$ cat src/rtl/div_pkg.sv
// div_pkg: shared state encoding and sizing constants for seq_divider.
package div_pkg;

    typedef enum logic [1:0] {IDLE, CALC, FINISH} state_t;

    localparam int DEF_WIDTH = 4;

    function automatic int cnt_w(input int w);
        return $clog2(w + 1);
    endfunction

    localparam int CNT_W = cnt_w(DEF_WIDTH);

endpackage

$ cat src/rtl/full_adder.sv
// full_adder: single-bit full-adder cell used by the ripple datapaths.
module full_adder (
    input  logic a,
    input  logic b,
    input  logic ci,
    output logic s,
    output logic co
);

    assign s  = a ^ b ^ ci;
    assign co = (a & b) | (ci & (a ^ b));

endmodule

$ cat src/rtl/subtractor_nbit.sv
// subtractor_nbit: ripple subtractor a - b as a + ~b + 1; borrow is the inverted carry-out.
module subtractor_nbit #(
    parameter int N = 5
) (
    input  logic [N-1:0] a,
    input  logic [N-1:0] b,
    output logic [N-1:0] diff,
    output logic         borrow
);

    logic [N:0] c;

    assign c[0]   = 1'b1;
    assign borrow = ~c[N];

    for (genvar i = 0; i < N; i++) begin : g_fa
        full_adder u_fa (
            .a  (a[i]),
            .b  (~b[i]),
            .ci (c[i]),
            .s  (diff[i]),
            .co (c[i+1])
        );
    end

endmodule

$ cat src/rtl/seq_divider.sv
// seq_divider: multi-cycle restoring divider, one quotient bit per clock with start/done handshake.
// Define DIV_SIGNED_EN for two's-complement operands with truncating division.
module seq_divider
    import div_pkg::*;
#(
    parameter int WIDTH = DEF_WIDTH
) (
    input  logic             clk,
    input  logic             rst,
    input  logic             start,
    input  logic [WIDTH-1:0] dividend,
    input  logic [WIDTH-1:0] divisor,
    output logic             busy,
    output logic             done,
    output logic [WIDTH-1:0] quotient,
    output logic [WIDTH-1:0] remainder,
    output logic             div_by_zero
);

    localparam int CW = cnt_w(WIDTH);

    state_t           state;
    logic [CW-1:0]    cnt;
    logic [WIDTH-1:0] r, q, dvs;
    logic [WIDTH:0]   r_sh, diff, r_nxt;
    logic [WIDTH-1:0] q_nxt, q_res, r_res, a_mag, b_mag;
    logic             borrow, accept, unused_msb;

    // done is gated so a start in the done cycle is not taken
    assign accept = (state == IDLE) && start && !done;

    assign r_sh  = {r, q[WIDTH-1]};
    assign r_nxt = borrow ? r_sh : diff;
    assign q_nxt = {q[WIDTH-2:0], ~borrow};
    assign unused_msb = r_nxt[WIDTH];

    subtractor_nbit #(.N(WIDTH + 1)) u_sub (
        .a      (r_sh),
        .b      ({1'b0, dvs}),
        .diff   (diff),
        .borrow (borrow)
    );

`ifdef DIV_SIGNED_EN
    logic neg_q, neg_r;

    assign a_mag = dividend[WIDTH-1] ? -dividend : dividend;
    assign b_mag = divisor[WIDTH-1] ? -divisor : divisor;
    assign q_res = neg_q ? -q_nxt : q_nxt;
    assign r_res = neg_r ? -r_nxt[WIDTH-1:0] : r_nxt[WIDTH-1:0];

    always_ff @(posedge clk or posedge rst) begin
        if (rst) begin
            neg_q <= 1'b0;
            neg_r <= 1'b0;
        end else if (accept) begin
            neg_q <= dividend[WIDTH-1] ^ divisor[WIDTH-1];
            neg_r <= dividend[WIDTH-1];
        end
    end
`else
    assign a_mag = dividend;
    assign b_mag = divisor;
    assign q_res = q_nxt;
    assign r_res = r_nxt[WIDTH-1:0];
`endif

    always_ff @(posedge clk or posedge rst) begin
        if (rst) begin
            state       <= IDLE;
            cnt         <= '0;
            r           <= '0;
            q           <= '0;
            dvs         <= '0;
            busy        <= 1'b0;
            done        <= 1'b0;
            quotient    <= '0;
            remainder   <= '0;
            div_by_zero <= 1'b0;
        end else begin
            done <= 1'b0;
            case (state)
                IDLE: if (accept) begin
                    cnt         <= '0;
                    r           <= '0;
                    q           <= a_mag;
                    dvs         <= b_mag;
                    div_by_zero <= (divisor == '0);
                    if (divisor == '0) begin
                        state     <= FINISH;
                        quotient  <= '1;
                        remainder <= dividend;
                    end else begin
                        state <= CALC;
                        busy  <= 1'b1;
                    end
                end
                CALC: begin
                    cnt <= cnt + 1'b1;
                    r   <= r_nxt[WIDTH-1:0];
                    q   <= q_nxt;
                    if (cnt == CW'(WIDTH - 1)) begin
                        state     <= FINISH;
                        busy      <= 1'b0;
                        quotient  <= q_res;
                        remainder <= r_res;
                    end
                end
                FINISH: begin
                    done  <= 1'b1;
                    state <= IDLE;
                end
                default: state <= IDLE;
            endcase
        end
    end

endmodule
$ cat config.mk
export PLATFORM = asap7
export DESIGN_NAME = seq_divider
export DESIGN_NICKNAME = d
export VERILOG_FILES = /design/src/rtl/div_pkg.sv /design/src/rtl/full_adder.sv /design/src/rtl/subtractor_nbit.sv /design/src/rtl/seq_divider.sv
export SDC_FILE = /design/constraint.sdc
export NUM_CORES = 1
export LEC_CHECK = 0
export ABC_AREA = 1
export BUFFER_PORTS_ARGS = -buffer_cell BUFx2_ASAP7_75t_R
export CAP_MARGIN = 20
export CELL_PAD_IN_SITES_DETAIL_PLACEMENT = 2
export CELL_PAD_IN_SITES_GLOBAL_PLACEMENT = 2
export CORE_ASPECT_RATIO = 1.2
export CORE_UTILIZATION = 41
export CORNER = BC
export DETAILED_ROUTE_END_ITERATION = 6
export PLACE_DENSITY = 0.88
export SLEW_MARGIN = 20
export SYNTH_ARGS = -nofsm -noshare
export SYNTH_HDL_FRONTEND = slang
export SYNTH_SLANG_ARGS = --single-unit
$ cat constraint.sdc
# times in ps, capacitances in fF
create_clock -name clk -period 300 [get_ports clk]
set_input_delay 60 -clock clk [delete_from_list [all_inputs] [get_ports clk]]
set_output_delay 60 -clock clk [all_outputs]
set_load 2 [all_outputs]
# [Yosys cells after proc, flatten, opt, wreduce, memory -nomap -nowiden]
# Cells that the tools add are included.
[word_totals] inputBits=11 ff_bits=28
[classes] bitwise_logic=26 n_mux=24 eq_ne=7 add_sub_neg=1 n_reduce_logical=11
[op_table] cell="4-bit 2-to-1 mux" n=9
[op_table] cell="4-bit case mux with 2 select lines" n=4
[op_table] cell="1-bit bitwise AND" n=8
[op_table] cell="4-bit AND reduction" n=2
[op_table] cell="1-bit XOR" n=7
[op_table] cell="2-bit 2-to-1 mux" n=3
[op_table] cell="2-bit inequality test (second input constant)" n=3
[op_table] cell="1-bit inverter" n=6
[op_table] cell="3-bit case mux with 2 select lines" n=1
[op_table] cell="2-bit AND reduction" n=3
[op_table] cell="1-bit OR" n=5
[op_table] cell="4-bit zero test" n=1
[op_table] cell="1-bit 2-to-1 mux" n=4
[op_table] cell="2-bit case mux with 2 select lines" n=1
[op_table] cell="3-bit by 1-bit adder with 3-bit output (second input constant)" n=1
[op_table] cell="3-bit by 2-bit == test with 1-bit output (second input constant)" n=1
[op_table] cell="3-bit 2-to-1 mux" n=1
[op_table] cell="2-bit by 1-bit == test with 1-bit output (second input constant)" n=1
[op_table] cell="2-bit == test (second input constant)" n=1
[op_table] cell="1-bit logical AND" n=2
[op_table] cell="2-bit zero test" n=1
[op_table] cell="2-bit by 1-bit inequality test with 1-bit output (second input constant)" n=1
[op_table] cell="1-bit case mux with 2 select lines" n=1
[op_table] cell="2-bit nonzero test" n=1
[op_table] cell="1-bit zero test" n=1

# [Logic depth before layout (Yosys ltp)]
# Gate-level depths: netlist (run 1).
[depth] depth_word=14 ltp_mapped=10

# [By module]
# From an unflattened synthesis (run 1), not the netlist that was laid out.
[hier_totals] hier_cells=191 hier_area_um2=26.273
[modules_own_cells] module="seq_divider" seq_area_each_um2=10.614 cells_per_inst=169 area_each_um2=24.042 instances=1
[modules_own_cells] module="full_adder" seq_area_each_um2=0.000 cells_per_inst=3 area_each_um2=0.350 instances=5
[modules_own_cells] module="subtractor_nbit" seq_area_each_um2=0.000 cells_per_inst=7 area_each_um2=0.481 instances=1

# [Worst setup path after synthesis (run 1)]
# No wires, ideal clock.
[synth_timing] path_type="reg-to-reg" start="register q[3]" end="register r[1]" arrival_ps=206.7 setup_slack_ps=86.9 stages_incl_launch_ff=11 path_buffers=0 path_cell_list="DFFASRHQNx1 INVx1 NOR2x1 FAx1 INVx1 FAx1 INVx1 OAI21x1 NOR2x1 OAI21x1 OAI21x1"
[synth_between] elab_chain_cells=12 elab_cells_between_ends=14
[synth_rtl] element="from (decl)" line="seq_divider.sv:24" source="logic [WIDTH-1:0] r, q, dvs;"
[synth_rtl] element="from (signal assigned)" line="seq_divider.sv:86" source="q <= a_mag;"
[synth_rtl] element="from (signal assigned)" line="seq_divider.sv:101" source="q <= q_nxt;"
[synth_rtl] element="1-bit bitwise AND or 1-bit XOR (tied branches)" line="full_adder.sv:11" source="assign co = (a & b) | (ci & (a ^ b));"
[synth_rtl] element="1-bit OR (*)" line="full_adder.sv:11"
[synth_rtl] element="1-bit bitwise AND" line="full_adder.sv:11"
[synth_rtl] element="1-bit OR" line="full_adder.sv:11"
[synth_rtl] element="1-bit bitwise AND" line="full_adder.sv:11"
[synth_rtl] element="1-bit OR" line="full_adder.sv:11"
[synth_rtl] element="1-bit bitwise AND" line="full_adder.sv:11"
[synth_rtl] element="1-bit OR" line="full_adder.sv:11"
[synth_rtl] element="1-bit bitwise AND" line="full_adder.sv:11"
[synth_rtl] element="1-bit OR" line="full_adder.sv:11"
[synth_rtl] element="4-bit 2-to-1 mux (*)" line="seq_divider.sv:33" source="assign r_nxt = borrow ? r_sh : diff;"
[synth_rtl] element="4-bit case mux with 2 select lines (*)" line="seq_divider.sv:82" source="case (state)"
[synth_rtl] element="to (signal assigned)" line="seq_divider.sv:100" source="r <= r_nxt[WIDTH-1:0];"
[synth_rtl] element="to (decl)" line="seq_divider.sv:24"
# Mark *: on every way between the ends. The rest lies on a longest branch, timed or not.
# A chain may end at the register's enable or synchronous reset.

# [Worst setup path after layout (run 1)]
[layout_timing] start="register q[3]" end="register remainder[3]"
[layout_between] elab_chain_cells=13 elab_cells_between_ends=15
[layout_rtl] element="1-bit bitwise AND or 1-bit XOR (tied branches)" line="full_adder.sv:11"
[layout_rtl] element="1-bit OR (*)" line="full_adder.sv:11"
[layout_rtl] element="1-bit bitwise AND (*)" line="full_adder.sv:11"
[layout_rtl] element="1-bit OR (*)" line="full_adder.sv:11"
[layout_rtl] element="1-bit bitwise AND (*)" line="full_adder.sv:11"
[layout_rtl] element="1-bit OR (*)" line="full_adder.sv:11"
[layout_rtl] element="1-bit bitwise AND" line="full_adder.sv:11"
[layout_rtl] element="1-bit OR" line="full_adder.sv:11"
[layout_rtl] element="1-bit bitwise AND" line="full_adder.sv:11"
[layout_rtl] element="1-bit OR" line="full_adder.sv:11"
[layout_rtl] element="4-bit 2-to-1 mux (*)" line="seq_divider.sv:33"
[layout_rtl] element="4-bit 2-to-1 mux (*)" line="seq_divider.sv:102" source="if (cnt == CW'(WIDTH - 1)) begin"
[layout_rtl] element="4-bit case mux with 2 select lines (*)" line="seq_divider.sv:82"
[layout_rtl] element="to (signal assigned)" line="seq_divider.sv:92" source="remainder <= dividend;"
[layout_rtl] element="to (signal assigned)" line="seq_divider.sv:106" source="remainder <= r_res;"
[layout_rtl] element="to (decl)" line="seq_divider.sv:16" source="output logic [WIDTH-1:0] remainder,"
# Mark *: on every way between the ends. The rest lies on a longest branch, timed or not. The select of a mux whose other input is x is not followed.

==> results of run 1 <==
-- cell type report --
cell class	count	share of cell area [%]
Clock buffer	4	1.42
Inverter	30	4.98
Multi-Input combinational cell	104	39.2
Sequential cell	28	38.2
Tap cell	60	6.30
Tie cell	28	4.41
Timing Repair Buffer	21	5.51
-- synth_stat cells (all sizes together) --
cell / instances
DFFASRHQN: 28
OAI22: 1
TIEHI: 1
AO21: 14
FA: 2
BUF: 4
XOR2: 2
OR2: 3
INV: 30
AO32: 1
AND2: 6
OA21: 4
OR4: 1
NAND2: 10
AOI21: 6
NOR2: 30
AND3: 6
OAI21: 16
XNOR2: 2
-- stage by stage --
stage / worst slack (ps) / area (µm²) / cells / util, % / hold WS [ps]
2_1_floorplan: 86.9 / 24.6 / 194 / - / 37.8
3_3_place_gp: 78.7 / 27.4 / 271 / 49.3 / 38.6
3_5_place_dp: 70.3 / 27.4 / 271 / 49.3 / 40.3
4_1_cts: 66.1 / 27.8 / 275 / 50.0 / 30.9
5_1_grt: 56.1 / 27.8 / 275 / 50.0 / 28.8
6_report: 68.9 / 27.8 / 275 / 50.0 / 31.0
-- routing by layer --
| layer | vias to the layer above | GRT usage, % | part of all wire (%) | routed length (µm) |
|---|---|---|---|---|
| M7 | - | 0 | 0 | 0 |
| M6 | 0 | 0 | 0 | 0 |
| M5 | 0 | 1.87 | 2.6 | 12 |
| M4 | 13 | 1.73 | 4.7 | 22 |
| M3 | 41 | 15.8 | 58 | 270 |
| M2 | 875 | 12.9 | 35 | 162 |
| M1 | 582 | - | - | - |
-- registers in the layout (all words and copies together), names as in the netlist --
register     count
q                4
cnt              3
quotient         4
busy             1
r                4
state            2
dvs              4
remainder        4
done             1
div_by_zero      1
-- worst reg2reg max path, stage delays in order, from the launching register on --
cell and delay, ps:
DFFASRHQNx1 58, INVx1 13, NOR2x1 11, FAx1 17, INVx1 13, FAx1 35, AOI21x1 29, OAI21x1 18
NAND2x1 15, AOI21x1 12
-- path summary, 6_finish.rpt --
| path | to | depth (start not counted) |
|---|---|---|
| setup / recovery | remainder[3] | 9 |
| hold / removal | dvs[0] | 2 |
| setup reg to reg | remainder[3] | 9 |
| hold reg to reg | cnt[2] | 1 |
| max in group asynchronous | state[1] | 2 |
| min in group asynchronous | state[0] | 2 |
-- power breakdown --
group	internal [mW]	switching [mW]	total [mW]
combinational	0.240	0.358	0.598
clock	0.0288	0.0422	0.0710
sequential	0.239	0.0612	0.300
-- cells by family after synthesis --
family / synth area share (%)
AO/OA/AOI/OAI: 19.1
XOR/XNOR: 2.74
adder cells (fa/ha/maj): 1.74
buffers and inverters: 7.97
flip-flops: 45.3
other: 0.187
AND/OR/NAND/NOR: 23.0
==> out/results.txt, run 1 <==
Starting Density: 42.2%
Synth area leaders: DFFASRHQNx1, NOR2x1, OAI21x1
Tmin final: 231 ps
PortBufs: 21
Critical Path RT: 329 ps
Hold-fix buffers, CTS: 0
Power per cell area: 34900 nW/µm²
MaxCap Viol Count: 0
CTS tree: done
Max incr delay on CP: 58 ps
N_diodes: 0
Cell count after synthesis: 167
LEAKAGE: 12.1 nW
Area growth syn-to-layout: 18.7%
Remaining antenna violation count: 0
Hold Path Origin: divisor[0]
RR Startpoint: q[3]
Sequential-to-total area share from yosys stat: 45.3%
Slew margin rel.: 44.3%
Buf+Inv Stages, Crit Path: 2
Crit path launch type: flop
RSZ-0062 raised after global routing: false
Total grt overflow: 0
Peak VDD IR: 4.39 mV
Synth top area share: 45.3%
Overall Power: 969 µW
WP data arrival: 260 ps
# rows: 30
Chip width: 8.90 µm
Avg Cell Area, Syn: 0.140 µm²
GRT Total Usage: 6.75%
Root Driver: BUFx2
YS warnings: 1
Status: finished, final reports clean
Synth Cell Area: 23.4 µm²
Max-slew violations: 0
Synthesized flop and latch total: 28
Vias in the first global route: 1646
Die area: 91.5 µm²
Core Region: 55.5 µm²
CTS Buffer Depth: 2
Largest area contributor in the netlist: DFFASRHQNx1
Drt pass-1 iters: 3
CP top delay family: compound AO/OA/AOI/OAI gates
# Post-CTS Setup Buffers: 0
Endpoints failing setup: 0
CTS resizes: 0
# nets final: 229
Period utilization: 77.0%
CTS buffer count: 3
Critical path's slowest cell: DFFASRHQNx1
Worst-path maximum fanout: 4
Fillers: 382
Footprint of the multi-input gates: 10.9 µm²
Remaining DRCs: 0
Clock skew: 4.49 ps
Final TNS setup: 0 ps
Vias per inst: 5.49
DRT iter0 DRCs: 44
Commonest cells after routing, fill and taps aside: DFFASRHQNx1, TIEHIx1, INVx1
Share of cells above drive strength 1: 24.2%
Detailed Route WL: 467 µm
Clock Latency Late Sink: 39 ps
Hold Fails Final Rpt: 0
DP HPWL: 378 µm
I/O Pins: 22
Final GP Congestion: 0.495
Die H: 10.3 µm
Count of cell types in the netlist: 25
Largest net degree at the start of global routing: 29
Max Freq: 4330 MHz
Avg WL per Cell: 1.70 µm
R2R setup slack: 69 ps
CTS clk-pin slew, worst paths: 35 ps
Storage element area: 10.6 µm²
Cell Chain, Critical Path: INVx1, NOR2x1, FAx1, INVx1, FAx1, AOI21x1, OAI21x1, NAND2x1, AOI21x1
Worst Tran Pin Value: 178 ps
Critical path type: reg -> reg
Worst Setup SP: q[3]
Clk sink count: 28
HP Class: in -> reg
Via count: 1511
Global-route wire length before repair: 784 µm
H-tree Lvls: 1
Critical path endpoint category: flop
Note: power is estimated with default switching activity, not from simulation.
==> inputs of run 2 (changes only) <==
--- a/config.mk
+++ b/config.mk
@@ -5,16 +5,16 @@
 export SDC_FILE = /design/constraint.sdc
 export NUM_CORES = 1
 export LEC_CHECK = 0
-export ABC_AREA = 1
+export ABC_AREA = 0
 export BUFFER_PORTS_ARGS = -buffer_cell BUFx2_ASAP7_75t_R
 export CAP_MARGIN = 20
 export CELL_PAD_IN_SITES_DETAIL_PLACEMENT = 2
 export CELL_PAD_IN_SITES_GLOBAL_PLACEMENT = 2
 export CORE_ASPECT_RATIO = 1.2
-export CORE_UTILIZATION = 41
+export CORE_UTILIZATION = 39
 export CORNER = BC
 export DETAILED_ROUTE_END_ITERATION = 6
-export PLACE_DENSITY = 0.88
+export PLACE_DENSITY = 0.84
 export SLEW_MARGIN = 20
 export SYNTH_ARGS = -nofsm -noshare
 export SYNTH_HDL_FRONTEND = slang
==> constraint.sdc (replaced) <==
# times in ps, capacitances in fF
create_clock -name clk -period 230 [get_ports clk]
set_input_delay 46 -clock clk [delete_from_list [all_inputs] [get_ports clk]]
set_output_delay 46 -clock clk [all_outputs]
set_load 2 [all_outputs]
==> out/results.txt, run 2 <==
Worst-path maximum fanout: 3
Failing checks: negative setup slack
Vias per inst: 5.61
Chip width: 8.78 µm
CTS buffer count: 3
Cell count after placement: 252
Endpoints failing setup: 2
Peak VDD IR: 6.89 mV
Slew margin rel.: 71.6%
Synth cell count leaders: DFFASRHQNx1, INVx1, NAND2x1
# nets final: 214
Starting Density: 40.7%
Synthesized flop and latch total: 28
Final instance area: 26.4 µm²
Prevailing post-synth register cell: DFFASRHQNx1
Clk sink count: 28
HP Class: in -> async
CTS resizes: 0
YS warnings: 1
Worst Tran Pin Value: 90.9 ps
Period utilization: 100%
Commonest cells after routing, fill and taps aside: DFFASRHQNx1, TIEHIx1, BUFx2
Sequential-to-total area share from yosys stat: 49.4%
LEAKAGE: 12.7 nW
Drt pass-1 iters: 2
Avg WL per Cell: 1.75 µm
Finished Layout Cells: 257
Tmin final: 231 ps
GRT Total Usage: 6.58%
Setup WS post-layout: -1.10 ps
Count of cell types in the netlist: 30
Avg Cell Area, Syn: 0.149 µm²
Cell count after synthesis: 144
Worst hold margin: 20.6 ps
Total grt overflow: 0
Max-slew violations: 0
M2 wire length: 165 µm
Clock Latency Late Sink: 38 ps
RSZ-0062 raised after global routing: true
Status: finished with violations
Root Driver: BUFx2
Die H: 10.1 µm
Share of cells above drive strength 1: 34.7%
Synth top area share: 49.4%
M4 WL: 23 µm
CTS clk-pin slew, worst paths: 33 ps
Largest area contributor in the netlist: DFFASRHQNx1
Power per cell area: 43600 nW/µm²
N_diodes: 0
DP HPWL: 358 µm
M3 routed WL: 246 µm
Cell with the most instances after synthesis: DFFASRHQNx1
I/O Pins: 22
H-tree Lvls: 1
CTS Buffer Depth: 2
Global-route wire length before repair: 721 µm
Remaining DRCs: 0
Hold-fix buffers, CTS: 0
Hold Fails Final Rpt: 0
Crit path launch type: flop
Vias in the first global route: 1487
PortBufs: 21
DRT iter0 DRCs: 44
WP data arrival: 257 ps
Critical Path RT: 256 ps
Fraction of registers with async set/reset: 100%
Placed inst area: 26.0 µm²
Synth area leaders: DFFASRHQNx1, NAND2x1, OA21x2
Synth Cell Area: 21.5 µm²
Final GP Congestion: 0.510
Core Region: 52.9 µm²
Critical path endpoint category: flop
# rows: 29
Via count: 1443
Remaining antenna violation count: 0
Detailed Route WL: 451 µm
Largest net degree at the start of global routing: 16
Max Freq: 4330 MHz
Clock skew: 3.45 ps
MaxCap Viol Count: 0
Critical path type: reg -> reg
CTS tree: done
Area growth syn-to-layout: 22.6%
Die area: 89.0 µm²
==> run 2: changes by cell type after synthesis, moves of 5 or more <==
cell	delta
OA21x2	+7
INVx1	-5
NOR2x1	-22
AO21x1	-8
OAI21x1	-10
NAND2x1	+5
==> run 2: final cells by class <==
cell class	count	area [µm²]
fillers	361	26.5
flip-flops and latches	28	10.6
multi-input cells	88	9.37
repair buffers	28	2.14
well taps	58	1.69
tie cells	28	1.22
inverters	24	1.09
clock buffers	3	0.219
==> run 2: per-layer routing <==
metal / global-route usage (%) / part of all wire [%]
M3: 15.1 / 55
M2: 13.1 / 37
M4: 1.21 / 5.1
M7: 0 / 0
M6: 0 / 0
M5: 2.27 / 3.1
==> run 2: critical path: stages, from the launching register on <==
cell and delay, ps:
DFFASRHQNx1 48, INVx1 10, AND2x2 18, FAx1 16, INVx1 14, FAx1 28, INVx1 14, MAJx2 23
AO21x1 16, XNOR2x2 22, OAI22x1 11
==> run 2: through the flow <==
step	setup TNS [ps]	utilization [%]	worst slack, ps	power [mW]
floorplan	0	-	10.2	0.974
global placement	0	49.1	8.78	1.06
detailed placement	0	49.1	0.706	1.08
CTS	-2.90	49.7	-1.88	1.15
global route	-45.8	49.9	-9.20	1.20
finish	-1.70	49.9	-1.10	1.15
==> run 2: where the power goes <==
part | total [mW] | internal (mW) | switching [mW] | leakage (nW)
logic | 0.686 | 0.327 | 0.359 | 9.24
clock network | 0.0706 | 0.0180 | 0.0526 | 0.130
registers | 0.393 | 0.312 | 0.0806 | 3.31
total | 1.15 | 0.657 | 0.492 | 12.7
==> run 2: worst paths after layout <==
path / slack (ps) / start / cells after the start / endpoint
max: -1 / dvs[0] / 10 / r[0]
min in group clk: 31 / divisor[1] / 3 / dvs[1]
min: 21 / rst / 2 / done
max in group asynchronous: 147 / rst / 3 / remainder[0]
max reg2reg: -1 / dvs[0] / 10 / r[0]
min reg2reg: 38 / remainder[2] / 1 / remainder[2]
==> run 2: kinds of logic after synthesis <==
group                      after synthesis  synth area share (%)
AOI/OAI and AO/OA                       40                  20.7
xor gates and xnor gates                 2                  1.49
adders and majority gates                4                  3.12
buffers and inverters                   27                  6.85
DFF                                     28                  49.4
other                                    1                 0.203
and+or+nand+nor                         42                  18.3
==> run 2: repair_timing <==
action / in CTS / in global routing
hold endpoints to repair: 0 / 0
pin swaps: 0 / 2
endpoints found under the setup margin: 2 / 9
setup buffers: 1 / 1
==> inputs of run 3 (changes only) <==
--- a/config.mk
+++ b/config.mk
@@ -14,8 +14,10 @@
 export CORE_UTILIZATION = 39
 export CORNER = BC
 export DETAILED_ROUTE_END_ITERATION = 6
-export PLACE_DENSITY = 0.84
+export PLACE_DENSITY = 0.85
 export SLEW_MARGIN = 20
 export SYNTH_ARGS = -nofsm -noshare
 export SYNTH_HDL_FRONTEND = slang
+export SYNTH_HIERARCHICAL = 1
+export SYNTH_MINIMUM_KEEP_SIZE = 0
 export SYNTH_SLANG_ARGS = --single-unit
==> out/results.txt, run 3 <==
Status: finished with violations
RSZ-0062 raised after global routing: true
Synth Cell Area: 24.0 µm²
Power share of the sequential group: 31.3%
Footprint of the multi-input gates: 10.5 µm²
Hold-fix buffers, CTS: 0
# nets final: 244
Slew margin rel.: 69.0%
N_diodes: 0
Core Region: 59.7 µm²
Setup WS post-layout: -54.1 ps
Root Driver: BUFx2
Total grt overflow: 0
Switch Pwr: 534 µW
H-tree Lvls: 1
WP data arrival: 321 ps
Largest net degree at the start of global routing: 16
Avg Cell Area, Syn: 0.139 µm²
DP HPWL: 387 µm
Power per cell area: 40700 nW/µm²
Remaining antenna violation count: 0
LEAKAGE: 14.0 nW
Sw frac: 45.1%
Storage element area: 10.6 µm²
CTS buffer count: 3
MaxCap Viol Count: 0
Clock Latency Late Sink: 38 ps
RR Startpoint: q[3]
HP Class: in -> async
Critical Path RT: 267 ps
Max Freq: 3520 MHz
M2 wire length: 178 µm
Drt pass-1 iters: 2
Vias in the first global route: 1643
# rows: 31
Die H: 10.6 µm
GRT Total Usage: 6.30%
Critical path type: reg -> reg
Avg WL per Cell: 1.61 µm
I/O Pins: 22
Clock skew: 3.91 ps
Place WS: -63.9 ps
Fillers: 417
Cell-internal power: 650 µW
Peak VDD IR: 5.69 mV
Starting Density: 40.3%
CTS Buffer Depth: 2
Worst hold margin: 24.0 ps
M4 WL: 18 µm
Vias per inst: 5.44
Worst-path maximum fanout: 6
Final GP Congestion: 0.495
CTS tree: done
Combinational fraction of design power: 62.8%
Chip width: 9.17 µm
Share of cells above drive strength 1: 35.4%
Endpoints failing setup: 10
Worst Tran Pin Value: 99.1 ps
Via count: 1567
Failing checks: negative setup slack
Die area: 97.2 µm²
# Post-CTS Setup Buffers: 0
YS warnings: 38
Area growth syn-to-layout: 20.9%
Period utilization: 124%
Cell count after synthesis: 173
PortBufs: 21
DRT iter0 DRCs: 28
Placed inst area: 28.8 µm²
Clk sink count: 28
Critical path endpoint category: flop
CTS clk-pin slew, worst paths: 33 ps
Hold Fails Final Rpt: 0
R2R setup slack: -54 ps
Remaining DRCs: 0
Final instance area: 29.1 µm²
M3 routed WL: 253 µm
Clock power frac: 5.9%
Commonest cells after routing, fill and taps aside: TIEHIx1, DFFASRHQNx1, BUFx2
Global-route wire length before repair: 775 µm
Max-slew violations: 0
Crit path launch type: flop
Detailed Route WL: 465 µm
Most common cell after layout, fill and taps aside: TIEHIx1
Worst Setup SP: q[3]
Uppermost layer routed: M5
Tmin final: 284 ps
run 3: worst max-delay path: stages (launching register included):
cell         delay, ps
DFFASRHQNx1         51
INVx2               11
FAx1                24
INVx3                8
FAx1                22
INVx3                8
FAx1                22
INVx3                8
FAx1                22
INVx3                8
FAx1                22
INVx3               10
INVx4               11
INVx5                8
OR3x1               19
AO21x1              16
OA21x2              12
run 3: per-stage QoR:
stage / cells / utilization, % / TNS, ps / power (mW)
after floorplan: 200 / - / -509 / 1.01
after global placement: 285 / 48.3 / -515 / 1.11
after detailed placement: 285 / 48.3 / -562 / 1.12
after CTS: 288 / 48.7 / -478 / 1.19
after global routing: 288 / 48.7 / -568 / 1.23
final: 288 / 48.7 / -463 / 1.18
run 3: cell type report:
cell class | count | share of cell area [%]
Tap cell | 62 | 6.22
Inverter | 41 | 8.08
Multi-Input combinational cell | 95 | 36.2
Clock buffer | 3 | 0.753
Timing Repair Buffer | 29 | 7.68
Tie cell | 30 | 4.52
Sequential cell | 28 | 36.5
run 3: what timing repair did:
| action | 4_1_cts | 5_1_grt |
|---|---|---|
| cloned | 0 | 0 |
| pin swaps | 5 | 0 |
| setup endpoints to repair | 10 | 10 |
| gates resized for setup | 1 | 0 |
| hold endpoints to repair | 0 | 0 |
run 3: metal layers:
layer | global-route usage, % | up-vias
M7 | 0 | -
M6 | 0 | 0
M5 | 2.26 | 0
M4 | 1.44 | 16
M3 | 14.3 | 45
M2 | 12.5 | 899
M1 | - | 607
run 3: power by group through the flow:
| stage | logic [mW] | clock network, mW | registers, mW |
|---|---|---|---|
| 5_1_grt | 0.779 | 0.0763 | 0.376 |
| 3_3_place_gp | 0.740 | 0 | 0.374 |
| 2_1_floorplan | 0.641 | 0 | 0.369 |
| 4_1_cts | 0.750 | 0.0728 | 0.371 |
| 6_report | 0.743 | 0.0696 | 0.371 |
| 3_5_place_dp | 0.748 | 0 | 0.376 |
run 3: path summary, 6_finish.rpt:
check	cells after the start	end
worst max-delay path	16	quotient[0]
worst min-delay path	2	busy
worst max register to register	16	quotient[0]
worst min register to register	1	r[0]
max in group asynchronous	3	q[1]
min in group clk	4	remainder[0]
